--- config.mk ---
export PLATFORM = ihp-sg13g2
export DESIGN_NAME = relu_seq_ctrl
export DESIGN_NICKNAME = d
export VERILOG_FILES = /design/src/rtl/relu_seq_ctrl.sv
export SDC_FILE = /design/constraint.sdc
export NUM_CORES = 1
export LEC_CHECK = 0
export BUFFER_PORTS_ARGS = -buffer_cell sg13g2_buf_4
export CAP_MARGIN = 15
export CORE_MARGIN = 17
export CORE_UTILIZATION = 47
export CTS_CLUSTER_SIZE = 4
export DETAILED_ROUTE_END_ITERATION = 12
export PLACE_DENSITY = 0.81
export SYNTH_ARGS = -nofsm -noshare
export SYNTH_HDL_FRONTEND = slang
export SYNTH_SLANG_ARGS = --single-unit
--- constraint.sdc ---
create_clock -name clk -period 2.7 [get_ports clk]
set_input_delay 0 -clock clk [delete_from_list [all_inputs] [get_ports clk]]
set_output_delay 0 -clock clk [all_outputs]
set_load 0.02 [all_outputs]
--- src/rtl/relu_seq_ctrl.sv ---
// Sequencer that streams one feature map from a source buffer through the ReLU into a destination
// buffer. Define RELU_SEQ_ZERO_CNT_EN to build the counter of outputs clamped to zero.
module relu_seq_ctrl #(
    parameter int unsigned BIT_WIDTH  = 32,
    parameter int unsigned ADDR_WIDTH = 10
) (
    input  logic                  clk,
    input  logic                  rst,
    input  logic                  i_start,
    input  logic [ADDR_WIDTH:0]   i_len,
    input  logic                  i_abort,
    input  logic                  i_hold,
    output logic                  o_rd_en,
    output logic [ADDR_WIDTH-1:0] o_rd_addr,
    output logic                  o_relu_ce,
    output logic                  o_relu_clr,
    input  logic                  i_relu_ce,
    input  logic [BIT_WIDTH-1:0]  i_relu_data,
    output logic                  o_wr_en,
    output logic [ADDR_WIDTH-1:0] o_wr_addr,
    output logic [BIT_WIDTH-1:0]  o_wr_data,
    output logic                  o_busy,
    output logic                  o_done,
    output logic [ADDR_WIDTH:0]   o_zero_cnt
);

    typedef enum logic [2:0] {
        StIdle,
        StClear,
        StRun,
        StDrain,
        StDone
    } state_e;

    localparam logic [ADDR_WIDTH:0] CntOne = {{ADDR_WIDTH{1'b0}}, 1'b1};

    state_e              state_q;
    logic [ADDR_WIDTH:0] len_q;
    logic [ADDR_WIDTH:0] rd_cnt_q;
    logic [ADDR_WIDTH:0] wr_cnt_q;
    logic [ADDR_WIDTH:0] wr_cnt_nxt;
    logic                relu_ce_q;
    logic                relu_clr_q;
    logic                busy_q;
    logic                done_q;

    logic start_acc;
    logic in_run;
    logic in_flow;
    logic abort_hit;
    logic rd_issue;
    logic last_rd;
    logic wr_fire;

    // Counters are one bit wider than the address so a full 2^ADDR_WIDTH run never wraps.
    always_comb begin
        start_acc  = (state_q == StIdle) && i_start;
        in_run     = (state_q == StRun);
        in_flow    = in_run || (state_q == StDrain);
        abort_hit  = i_abort && ((state_q == StClear) || in_flow);
        rd_issue   = in_run && !i_hold && !i_abort && (rd_cnt_q != len_q);
        last_rd    = rd_issue && ((rd_cnt_q + CntOne) == len_q);
        wr_fire    = in_flow && i_relu_ce && !i_abort && (wr_cnt_q != len_q);
        wr_cnt_nxt = wr_fire ? (wr_cnt_q + CntOne) : wr_cnt_q;
    end

    always_ff @(posedge clk or posedge rst) begin
        if (rst) begin
            state_q    <= StIdle;
            len_q      <= '0;
            rd_cnt_q   <= '0;
            wr_cnt_q   <= '0;
            relu_ce_q  <= 1'b0;
            relu_clr_q <= 1'b0;
            busy_q     <= 1'b0;
            done_q     <= 1'b0;
        end else begin
            // ReLU enable trails the read strobe by the buffer's one-cycle read latency.
            relu_ce_q  <= rd_issue;
            relu_clr_q <= 1'b0;
            done_q     <= 1'b0;
            wr_cnt_q   <= wr_cnt_nxt;
            if (rd_issue) begin
                rd_cnt_q <= rd_cnt_q + CntOne;
            end

            if (abort_hit) begin
                state_q    <= StIdle;
                relu_clr_q <= 1'b1;
                busy_q     <= 1'b0;
            end else begin
                unique case (state_q)
                    StIdle: begin
                        if (start_acc) begin
                            len_q  <= i_len;
                            busy_q <= 1'b1;
                            if (i_len == '0) begin
                                state_q <= StDone;
                                done_q  <= 1'b1;
                            end else begin
                                state_q    <= StClear;
                                relu_clr_q <= 1'b1;
                            end
                        end
                    end
                    StClear: begin
                        rd_cnt_q <= '0;
                        wr_cnt_q <= '0;
                        state_q  <= StRun;
                    end
                    StRun: begin
                        if (last_rd) begin
                            state_q <= StDrain;
                        end
                    end
                    StDrain: begin
                        // Look at the post-write count so DONE follows the last write directly.
                        if (wr_cnt_nxt == len_q) begin
                            state_q <= StDone;
                            done_q  <= 1'b1;
                        end
                    end
                    StDone: begin
                        state_q <= StIdle;
                        busy_q  <= 1'b0;
                    end
                    default: begin
                        state_q <= StIdle;
                    end
                endcase
            end
        end
    end

    assign o_rd_en    = rd_issue;
    assign o_rd_addr  = rd_cnt_q[ADDR_WIDTH-1:0];
    assign o_relu_ce  = relu_ce_q;
    assign o_relu_clr = relu_clr_q;
    assign o_wr_en    = wr_fire;
    assign o_wr_addr  = wr_cnt_q[ADDR_WIDTH-1:0];
    assign o_wr_data  = wr_fire ? i_relu_data : '0;
    assign o_busy     = busy_q;
    assign o_done     = done_q;

`ifdef RELU_SEQ_ZERO_CNT_EN
    logic [ADDR_WIDTH:0] zero_cnt_q;

    // Cleared when a run is accepted, then held past DONE until the next start.
    always_ff @(posedge clk or posedge rst) begin
        if (rst) begin
            zero_cnt_q <= '0;
        end else if (start_acc) begin
            zero_cnt_q <= '0;
        end else if (wr_fire && (i_relu_data == '0)) begin
            zero_cnt_q <= zero_cnt_q + CntOne;
        end
    end

    assign o_zero_cnt = zero_cnt_q;
`else
    assign o_zero_cnt = '0;
`endif

endmodule

==> impl_results.md, run 1 <==
* Critical-path cell list: buf_1 -> xnor2_1 -> nand3b_1 -> nand3b_1 -> nor2b_1 -> buf_1 -> buf_1 -> buf_1 -> and2_1 -> buf_4
* Run status: finished, final reports clean
* CP endpoint kind: output pin
* Number of remaining DRC errors at 0
* CP required at 2.70 ns
* Post-Syn Instances at 352
* Max-fanout violation count at 0
* Routed len/inst at 26.3 µm
* Synth top area share at 0.381
* Worst slew pin tran at 0.316 ns
* Final Routed Wirelength at 12200 µm
* Sw Ratio at 0.249
* Leak at 0.284 µW
* Fillers at 549
* CP arrival at 1.89 ns
* CTS max path bufs at 2
* #FFs+latches synth at 40
* Clock root cell: buf_4
* Slowest stage delay, CP at 0.23 ns
* Post-Route Setup TNS at 0 ns
* Tap cells at 0
* Util after Layout at 0.648
* Net Sw Power at 426 µW
* Diode count at 0
* Worst skew pair latency at 0.23 ns
* Ys Warns at 1
* RePlAce Congestion at 0.511
* RSZ-0062 raised after global routing: false
* Post-route ant nets at 0
* Total GRT Usage at 0.0890
* Worst Skew at 0.00611 ns
* Via-to-Cell Ratio at 5.81
* DR iter-0 viols at 164
* Rel. slew slack at 0.874
* Count of cell types in the netlist at 30
* Share of layout cells above drive strength 1 at 0.254
* Peak VDD IR at 3.98 mV
* Critical path type: reg2out
* Vias at 2694
* Die area at 0.0192 mm²
* Starting density of the core at 0.484
* P_int at 1280 µW
* Postcts setup bufs at 0
* Worst Setup Start Kind: flip-flop
* Most frequent cells in the layout: 115 x buf_4, 41 x and2_1, 40 x dfrbpq_1
* Area Overhead vs Synth at 33.8%
* Post-Place Cells at 442
* PD cells at 248 mW/mm²
* Largest net degree at the start of global routing at 9
* Seq/Total Area, Yosys at 0.381
* Slowest cell on crit path: nand3b_1
* TritonCTS clock tree: built
* Grt total ovfl at 0
* First-pass GRT wire length at 19200 µm
* Port Buf Inserts at 106
* Footprint of the multi-input gates at 0.00278 mm²
* Slew Limit Fails at 0
* Total CTS buffers at 9
* Worst-path clk slew at 0.04 ns
* Boundary pin count at 118
* Logic gate share of total power at 0.275
* Initial antenna violation count at 0
* Crit path max fanout at 8
* Setup Viol. Count Final at 0
* Syn avg cell area at 14.6 µm²
* Final nets at 515
* Area leader, netlist: dfrbpq_1
* DIE WIDTH at 139 µm
* Commonest non-fill, non-tap cell in the layout: buf_4
* Largest cells by area after synthesis: dfrbpq_1 38%, and2_1 7.2%, xor2_1 6.8%, buf_1 5.8%, mux2_1 5.6%
* Reg area at 0.00196 mm²
* Post-DP HPWL at 9920 µm
* Number of max-cap violations at 0
* Final hold vios at 0
* H-tree depth at 3
* Hold Path Class: in2async
* Row count at 27
* Core footprint at 0.0106 mm²
* Clock Power Share at 0.148
* Post-route insts no fill at 464
* TritonCTS sink count at 40
* Tot Pwr at 1710 µW
* Sequential power share at 0.577
* Die H at 139 µm
* Vias in the first global route at 2781
* DRT Pass-1 Iters at 4
* Post-Syn Area at 0.00515 mm²
* Minimum clock period at 1.89 ns
* Max Freq at 0.528 GHz
* Most frequent CP cell: buf_1
* Final Cycle Share at 0.701
[layout make-up]
class                      count  share of cell area
clock buffer                   9              0.0190
inverter                       9             0.00711
multi-input combinational    256               0.403
sequential                    40               0.284
tie                           11              0.0116
timing repair buffer         139               0.275
[repair_timing]
item,CTS,global route
hold buffers,13,0
hold endpoints to repair,14,0
resized for setup,0,0
[registers in the layout, summed over array words and instances, names as in the netlist]
register	cells
len_q	11
o_done	1
o_busy	1
wr_cnt_q	11
o_relu_ce	1
state_q	3
rd_cnt_q	11
o_relu_clr	1
[layer usage]
metal | GRT usage | share of wire | wire, µm | up-vias
Metal1 | - | - | - | 1393
Metal4 | 0.00218 | 0.032 | 396 | 21
Metal2 | 0.246 | 0.60 | 7310 | 1178
Metal3 | 0.124 | 0.36 | 4440 | 102
Metal5 | 0 | 0.0052 | 64 | -
[cell families (layout without fill, tap and decap cells)]
group,Yosys count,after routing,share of synthesized area
compound gates,25,25,0.0574
simple gates,171,171,0.301
flops,40,40,0.381
xor+xnor,44,44,0.124
mux,16,16,0.0564
other cells,1,11,0.00141
buf+inv,55,157,0.0789
[cell usage after synthesis]
cell and count:
tielo 1, nor4_1 6, and2_1 41, nand4_1 7
o21ai_1 4, a22oi_1 2, a221oi_1 8, nor4_2 1
nand3b_1 6, nor2b_1 11, nand3_1 16, dfrbpq_1 40
and3_1 2, and4_2 2, nand2_1 17, nor2_1 35
xor2_1 24, nand2b_1 8, inv_1 9, nor3_1 9
and4_1 2, or2_1 7, a21oi_1 5, a21o_1 6
buf_8 1, buf_2 4, buf_1 41, xnor2_1 20
mux2_1 16, or3_1 1
[power by group through the flow]
stage          Sequential, µW  Clock (µW)  Combinational [µW]
6_report                  985         252                 470
2_1_floorplan             969           0                 333
3_3_place_gp              987           0                 441
3_5_place_dp              993           0                 449
5_1_grt                   997         279                 514
4_1_cts                   984         256                 464
[worst max-delay path: cells and delay by family, from the launching register on]
family	cells	cell delay [ns]
buf+inv	5	0.70
simple gates	4	0.64
flops	1	0.19
xor+xnor	1	0.13
[through the flow]
stage                     area, µm²  setup WS [ns]  hold slack (ns)
final                          6890          0.806           0.0749
after detailed placement       6550          0.984            0.199
after global routing           6890          0.638           0.0778
after global placement         6550           1.06            0.199
after floorplan                5220           1.22           0.0955
after CTS                      6890          0.815           0.0691
[final timing paths]
check                      depth (start not counted)    startpoint             to  slack (ns)
setup / recovery                                  10   wr_cnt_q[0]  o_wr_data[12]        0.81
hold / removal                                     2           rst    rd_cnt_q[4]        0.07
setup reg to reg                                   9   wr_cnt_q[0]         o_done        0.93
hold reg to reg                                    2  wr_cnt_q[10]   wr_cnt_q[10]        0.35
max in group asynchronous                          4           rst    wr_cnt_q[9]        2.08
min in group clk                                   5        i_hold     state_q[0]        0.16
(Power assumes the default switching activity.)
==> run 2, diff against run 1 <==
--- a/config.mk
+++ b/config.mk
@@ -11,7 +11,7 @@
 export CORE_UTILIZATION = 47
 export CTS_CLUSTER_SIZE = 4
 export DETAILED_ROUTE_END_ITERATION = 12
-export PLACE_DENSITY = 0.81
+export PLACE_DENSITY = 0.84
 export SYNTH_ARGS = -nofsm -noshare
 export SYNTH_HDL_FRONTEND = slang
 export SYNTH_SLANG_ARGS = --single-unit
==> constraint.sdc (replaced) <==
create_clock -name clk -period 1.6 [get_ports clk]
set_input_delay 0 -clock clk [delete_from_list [all_inputs] [get_ports clk]]
set_output_delay 0 -clock clk [all_outputs]
set_load 0.02 [all_outputs]
==> run 2 against run 1 <==
Register-to-register slack lost 0.89 ns; global-route usage increased by 0.21 points; first-iteration DRC count rose by 45%; combinational power rose by 110%; via count up 12%; sequential cell count unchanged; critical path type is now reg2reg; largest power group unchanged.
==> impl_results.md, run 2 (synthesized netlist as in run 1, its figures left out) <==
* Worst-path clk slew at 0.05 ns
* Die area at 0.0192 mm²
* Worst Setup Start Kind: flip-flop
* DRT Pass-1 Iters at 5
* Critical path type: reg2reg
* Worst Skew at 0.00706 ns
* Clock root cell: buf_4
* Area Overhead vs Synth at 45.7%
* Leak at 0.255 µW
* Rel. slew slack at 0.816
* Sw Ratio at 0.255
* Metal2 usage at 0.262
* Util after Layout at 0.706
* Clock Power Share at 0.140
* Core footprint at 0.0106 mm²
* PD cells at 406 mW/mm²
* H-tree depth at 3
* Grt peak-use layer: Metal2
* Grt total ovfl at 0
* First-pass GRT wire length at 20000 µm
* Worst hold margin at 0.126 ns
* Post-route ant nets at 0
* Run status: finished, final reports clean
* TritonCTS sink count at 40
* Boundary pin count at 118
* Starting density of the core at 0.484
* Design Area, Final at 0.00750 mm²
* Vias in the first global route at 2898
* Metal3 usage at 0.121
* Post-Route Setup TNS at 0 ns
* Max-fanout violation count at 0
* Post-DP HPWL at 10600 µm
* Worst skew pair latency at 0.22 ns
* Footprint of the multi-input gates at 0.00280 mm²
* Total GRT Usage at 0.0911
* CP required at 1.71 ns
* Final Cycle Share at 0.976
* Setup Viol. Count Final at 0
* Reg area at 0.00198 mm²
* Minimum clock period at 1.56 ns
* Sequential power share at 0.538
* Diode count at 0
* Final Routed Wirelength at 13400 µm
* Largest regs: len_q x11, rd_cnt_q x11, wr_cnt_q x11
* DIE WIDTH at 139 µm
* Fillers at 511
* Number of max-cap violations at 0
* Via-to-Cell Ratio at 5.64
* TritonCTS clock tree: built
* Slew Limit Fails at 0
* Peak VDD IR at 3.66 mV
* Routed len/inst at 25.1 µm
* Worst slew pin tran at 0.461 ns
* Share of layout cells above drive strength 1 at 0.267
* Number of remaining DRC errors at 0
* Final hold vios at 0
* CP arrival at 1.67 ns
* RePlAce Congestion at 0.524
* Total CTS buffers at 9
* Final nets at 586
* Tap cells at 0
* CTS max path bufs at 2
* Vias at 3019
* Net Sw Power at 778 µW
* P_int at 2270 µW
* CP endpoint kind: flip-flop
* Port Buf Inserts at 106
* DR iter-0 viols at 237
* Largest net degree at the start of global routing at 9
* Hold Path Class: in2async
* Most frequent cells in the layout: 116 x buf_4, 79 x buf_1, 41 x and2_1
* Post-place instance area at 0.00699 mm²
* Max Freq at 0.640 GHz
* Die H at 139 µm
* Row count at 27
* Logic gate share of total power at 0.322
* GRT Metal4 Usage at 0
* Initial antenna violation count at 0
* RSZ-0062 raised after global routing: true
* Crit path max fanout at 6
* Commonest non-fill, non-tap cell in the layout: buf_4
[run 2: changes by cell type in the layout (fill, tap and decap cells not counted), moves of 2 or more]
cell / change
buf_1: +59
buf_2: +9
dfrbpq_1: -11
dfrbpq_2: +11
nor4_1: -2
nor4_2: +2
[run 2: power groups by stage]
stage               combinational (µW)  sequential (µW)  clock, µW
detailed placement                 914             1620          0
finish                             981             1640        428
floorplan                          562             1630          0
global route                      1060             1660        476
global placement                   889             1620          0
CTS                                945             1610        433
[run 2: per-layer routing]
metal | vias to the layer above | wire (µm)
Metal1 | 1533 | -
Metal5 | - | 0
Metal2 | 1385 | 8080
Metal4 | 0 | 537
Metal3 | 101 | 4810
[run 2: metrics by stage]
stage	setup WS (ns)	power [µW]	cells
6_report	0.0386	3050	535
5_1_grt	-0.0492	3200	535
4_1_cts	0.0103	2980	525
3_5_place_dp	0.0129	2540	500
3_3_place_gp	0.0884	2500	500
2_1_floorplan	0.120	2200	362
[run 2: critical path: stages (launching register included)]
cell and delay [ns]:
dfrbpq_2 0.20, buf_8 0.08, xnor2_1 0.08, and4_1 0.18
nand3b_1 0.13, buf_1 0.15, a221oi_1 0.16, nand3b_1 0.11
and4_2 0.24, a21o_1 0.12
[run 2: layout make-up]
class | instances | share of cell area
inverter | 9 | 0.00653
clock buffer | 9 | 0.0174
sequential | 40 | 0.264
multi-input combinational | 256 | 0.373
tie | 11 | 0.0106
timing repair buffer | 210 | 0.328
[run 2: final timing paths]
check,start,to,slack (ns),depth (start not counted)
max reg2reg,len_q[9],state_q[2],0.04,9
min in group clk,i_relu_data[8],o_wr_data[8],0.20,3
min reg2reg,rd_cnt_q[10],rd_cnt_q[10],0.35,2
max in group asynchronous,rst,o_relu_clr,1.00,4
max,len_q[9],state_q[2],0.04,9
min,rst,len_q[4],0.13,2
[run 2: what timing repair did]
item,4_1_cts,5_1_grt
resized for setup,1,19
hold buffers,14,0
endpoints found under the setup margin,18,33
setup buffers,2,19
hold endpoints to repair,14,0
pin swaps,1,17
==> run 3, diff against run 2 <==
--- a/config.mk
+++ b/config.mk
@@ -7,11 +7,13 @@
 export LEC_CHECK = 0
 export BUFFER_PORTS_ARGS = -buffer_cell sg13g2_buf_4
 export CAP_MARGIN = 15
+export CELL_PAD_IN_SITES_DETAIL_PLACEMENT = 1
+export CELL_PAD_IN_SITES_GLOBAL_PLACEMENT = 1
 export CORE_MARGIN = 17
-export CORE_UTILIZATION = 47
+export CORE_UTILIZATION = 35
 export CTS_CLUSTER_SIZE = 4
 export DETAILED_ROUTE_END_ITERATION = 12
-export PLACE_DENSITY = 0.84
+export PLACE_DENSITY = 0.83
 export SYNTH_ARGS = -nofsm -noshare
 export SYNTH_HDL_FRONTEND = slang
 export SYNTH_SLANG_ARGS = --single-unit
==> run 3 against run 2 <==
Combinational power is 12% lower; clock power about the same; worst hold slack lost 0.026 ns; sequential power barely moved; core utilization fell by 20 points; fmax rose by 2.8%; global-route usage shrank 1.3 points; clock-buffer cell count stayed put; first-iteration DRC count fell by 55%; cell count down 7.7%.
==> impl_results.md, run 3 (synthesized netlist as in run 1, its figures left out) <==
* Run status: finished, final reports clean
* Sequential power share at 0.564
* Post-DP HPWL at 11700 µm
* Core footprint at 0.0142 mm²
* Final Routed Wirelength at 13800 µm
* P_int at 2210 µW
* DRT Pass-1 Iters at 4
* Post-Route Setup TNS at 0 ns
* Rel. slew slack at 0.874
* Most frequent cells in the layout: 117 x buf_4, 42 x buf_1, 41 x and2_1
* Diode count at 0
* Slew Limit Fails at 0
* Max-fanout violation count at 0
* Total CTS buffers at 9
* RePlAce Congestion at 0.528
* Post-route ant nets at 0
* Worst Skew at 0.00727 ns
* Sw Ratio at 0.255
* DIE WIDTH at 155 µm
* Via-to-Cell Ratio at 5.63
* Final nets at 545
* Final hold vios at 0
* Clock Power Share at 0.144
* TritonCTS clock tree: built
* Critical path type: reg2reg
* Starting density of the core at 0.363
* Net Sw Power at 756 µW
* CP required at 1.70 ns
* PD cells at 413 mW/mm²
* Hold Path Class: in2reg
* First-pass GRT wire length at 21400 µm
* Minimum clock period at 1.52 ns
* Area Overhead vs Synth at 39.6%
* CTS max path bufs at 2
* Reg area at 0.00197 mm²
* Clock root cell: buf_4
* Total GRT Usage at 0.0786
* Commonest non-fill, non-tap cell in the layout: buf_4
* Initial antenna violation count at 0
* Largest regs: len_q x11, rd_cnt_q x11, wr_cnt_q x11
* Peak VDD IR at 3.78 mV
* Util after Layout at 0.507
* Setup Viol. Count Final at 0
* H-tree depth at 3
* Die H at 155 µm
* CP arrival at 1.61 ns
* Share of layout cells above drive strength 1 at 0.279
* Vias at 2780
* Worst Setup Start Kind: flip-flop
* Row count at 31
* Final Cycle Share at 0.949
* CP endpoint kind: flip-flop
* TritonCTS sink count at 40
* DR iter-0 viols at 106
* Footprint of the multi-input gates at 0.00282 mm²
* Grt total ovfl at 0
* Largest net degree at the start of global routing at 9
* Routed len/inst at 28.0 µm
* Worst-path clk slew at 0.04 ns
* Max Freq at 0.659 GHz
* Vias in the first global route at 2961
* Number of remaining DRC errors at 0
* Worst slew pin tran at 0.317 ns
* Number of max-cap violations at 0
* Crit path max fanout at 4
* Worst skew pair latency at 0.23 ns
* Logic gate share of total power at 0.292
* Die area at 0.0241 mm²
* Fillers at 1000
* Leak at 0.437 µW
* Boundary pin count at 118
* Tap cells at 0
* Port Buf Inserts at 106
## run 3: changes by cell type in the layout (fill, tap and decap cells not counted), moves of 3 or more
| cell | change |
|---|---|
| buf_1 | -37 |
| dfrbpq_1 | +4 |
| dfrbpq_2 | -4 |
| buf_2 | -3 |
## run 3: final timing paths
check | cells after the start | endpoint | start | slack [ns]
worst min register to register | 2 | o_busy | o_busy | 0.34
worst max-delay path | 8 | state_q[0] | rd_cnt_q[4] | 0.08
max in group asynchronous | 4 | rd_cnt_q[4] | rst | 0.98
min in group asynchronous | 2 | o_relu_ce | rst | 0.14
worst max register to register | 8 | state_q[0] | rd_cnt_q[4] | 0.08
worst min-delay path | 3 | o_relu_ce | i_hold | 0.1
## run 3: stage by stage
stage	instance area [µm²]	total power, µW	std cells	hold WS (ns)	setup slack (ns)
floorplan	5220	2200	362	0.0955	0.120
global placement	6710	2440	464	0.199	0.0746
detailed placement	6710	2480	464	0.201	-0.00345
CTS	7070	2930	487	0.115	0.0127
global route	7190	3110	494	0.103	-0.0203
finish	7190	2970	494	0.0994	0.0818
## run 3: worst max-delay path, cell delays in order, from the launching register on
cell	delay [ns]
dfrbpq_1	0.19
buf_1	0.14
nand4_1	0.18
nor3_2	0.17
mux2_1	0.20
nor3_1	0.17
nand4_1	0.15
a21o_1	0.16
o21ai_1	0.04
## run 3: final cells by class
type                       count  share of cell area
multi-input combinational    256               0.392
timing repair buffer         169               0.298
sequential                    40               0.274
clock buffer                   9              0.0182
tie                           11              0.0111
inverter                       9             0.00681
## run 3: power groups by stage
stage	registers [µW]	clock network (µW)	logic [µW]
after floorplan	1630	0	562
after global placement	1660	0	775
after detailed placement	1680	0	803
after CTS	1660	441	828
after global routing	1690	480	941
final	1670	428	866
## run 3: routing by layer
metal / part of all wire / routed length, µm / vias to the layer above / GRT usage
Metal4: 0.016 / 216 / 2 / 0.000943
Metal5: 0.00022 / 3 / - / 0
Metal3: 0.38 / 5280 / 33 / 0.111
Metal1: - / - / 1455 / -
Metal2: 0.60 / 8340 / 1290 / 0.214
## run 3: what timing repair did
item                                   4_1_cts  5_1_grt
endpoints found under the hold margin       13        0
setup endpoints to repair                   34       38
hold buffers                                13        0
pin swaps                                    1        5
gates resized for setup                      1       17
setup buffers                                1        7
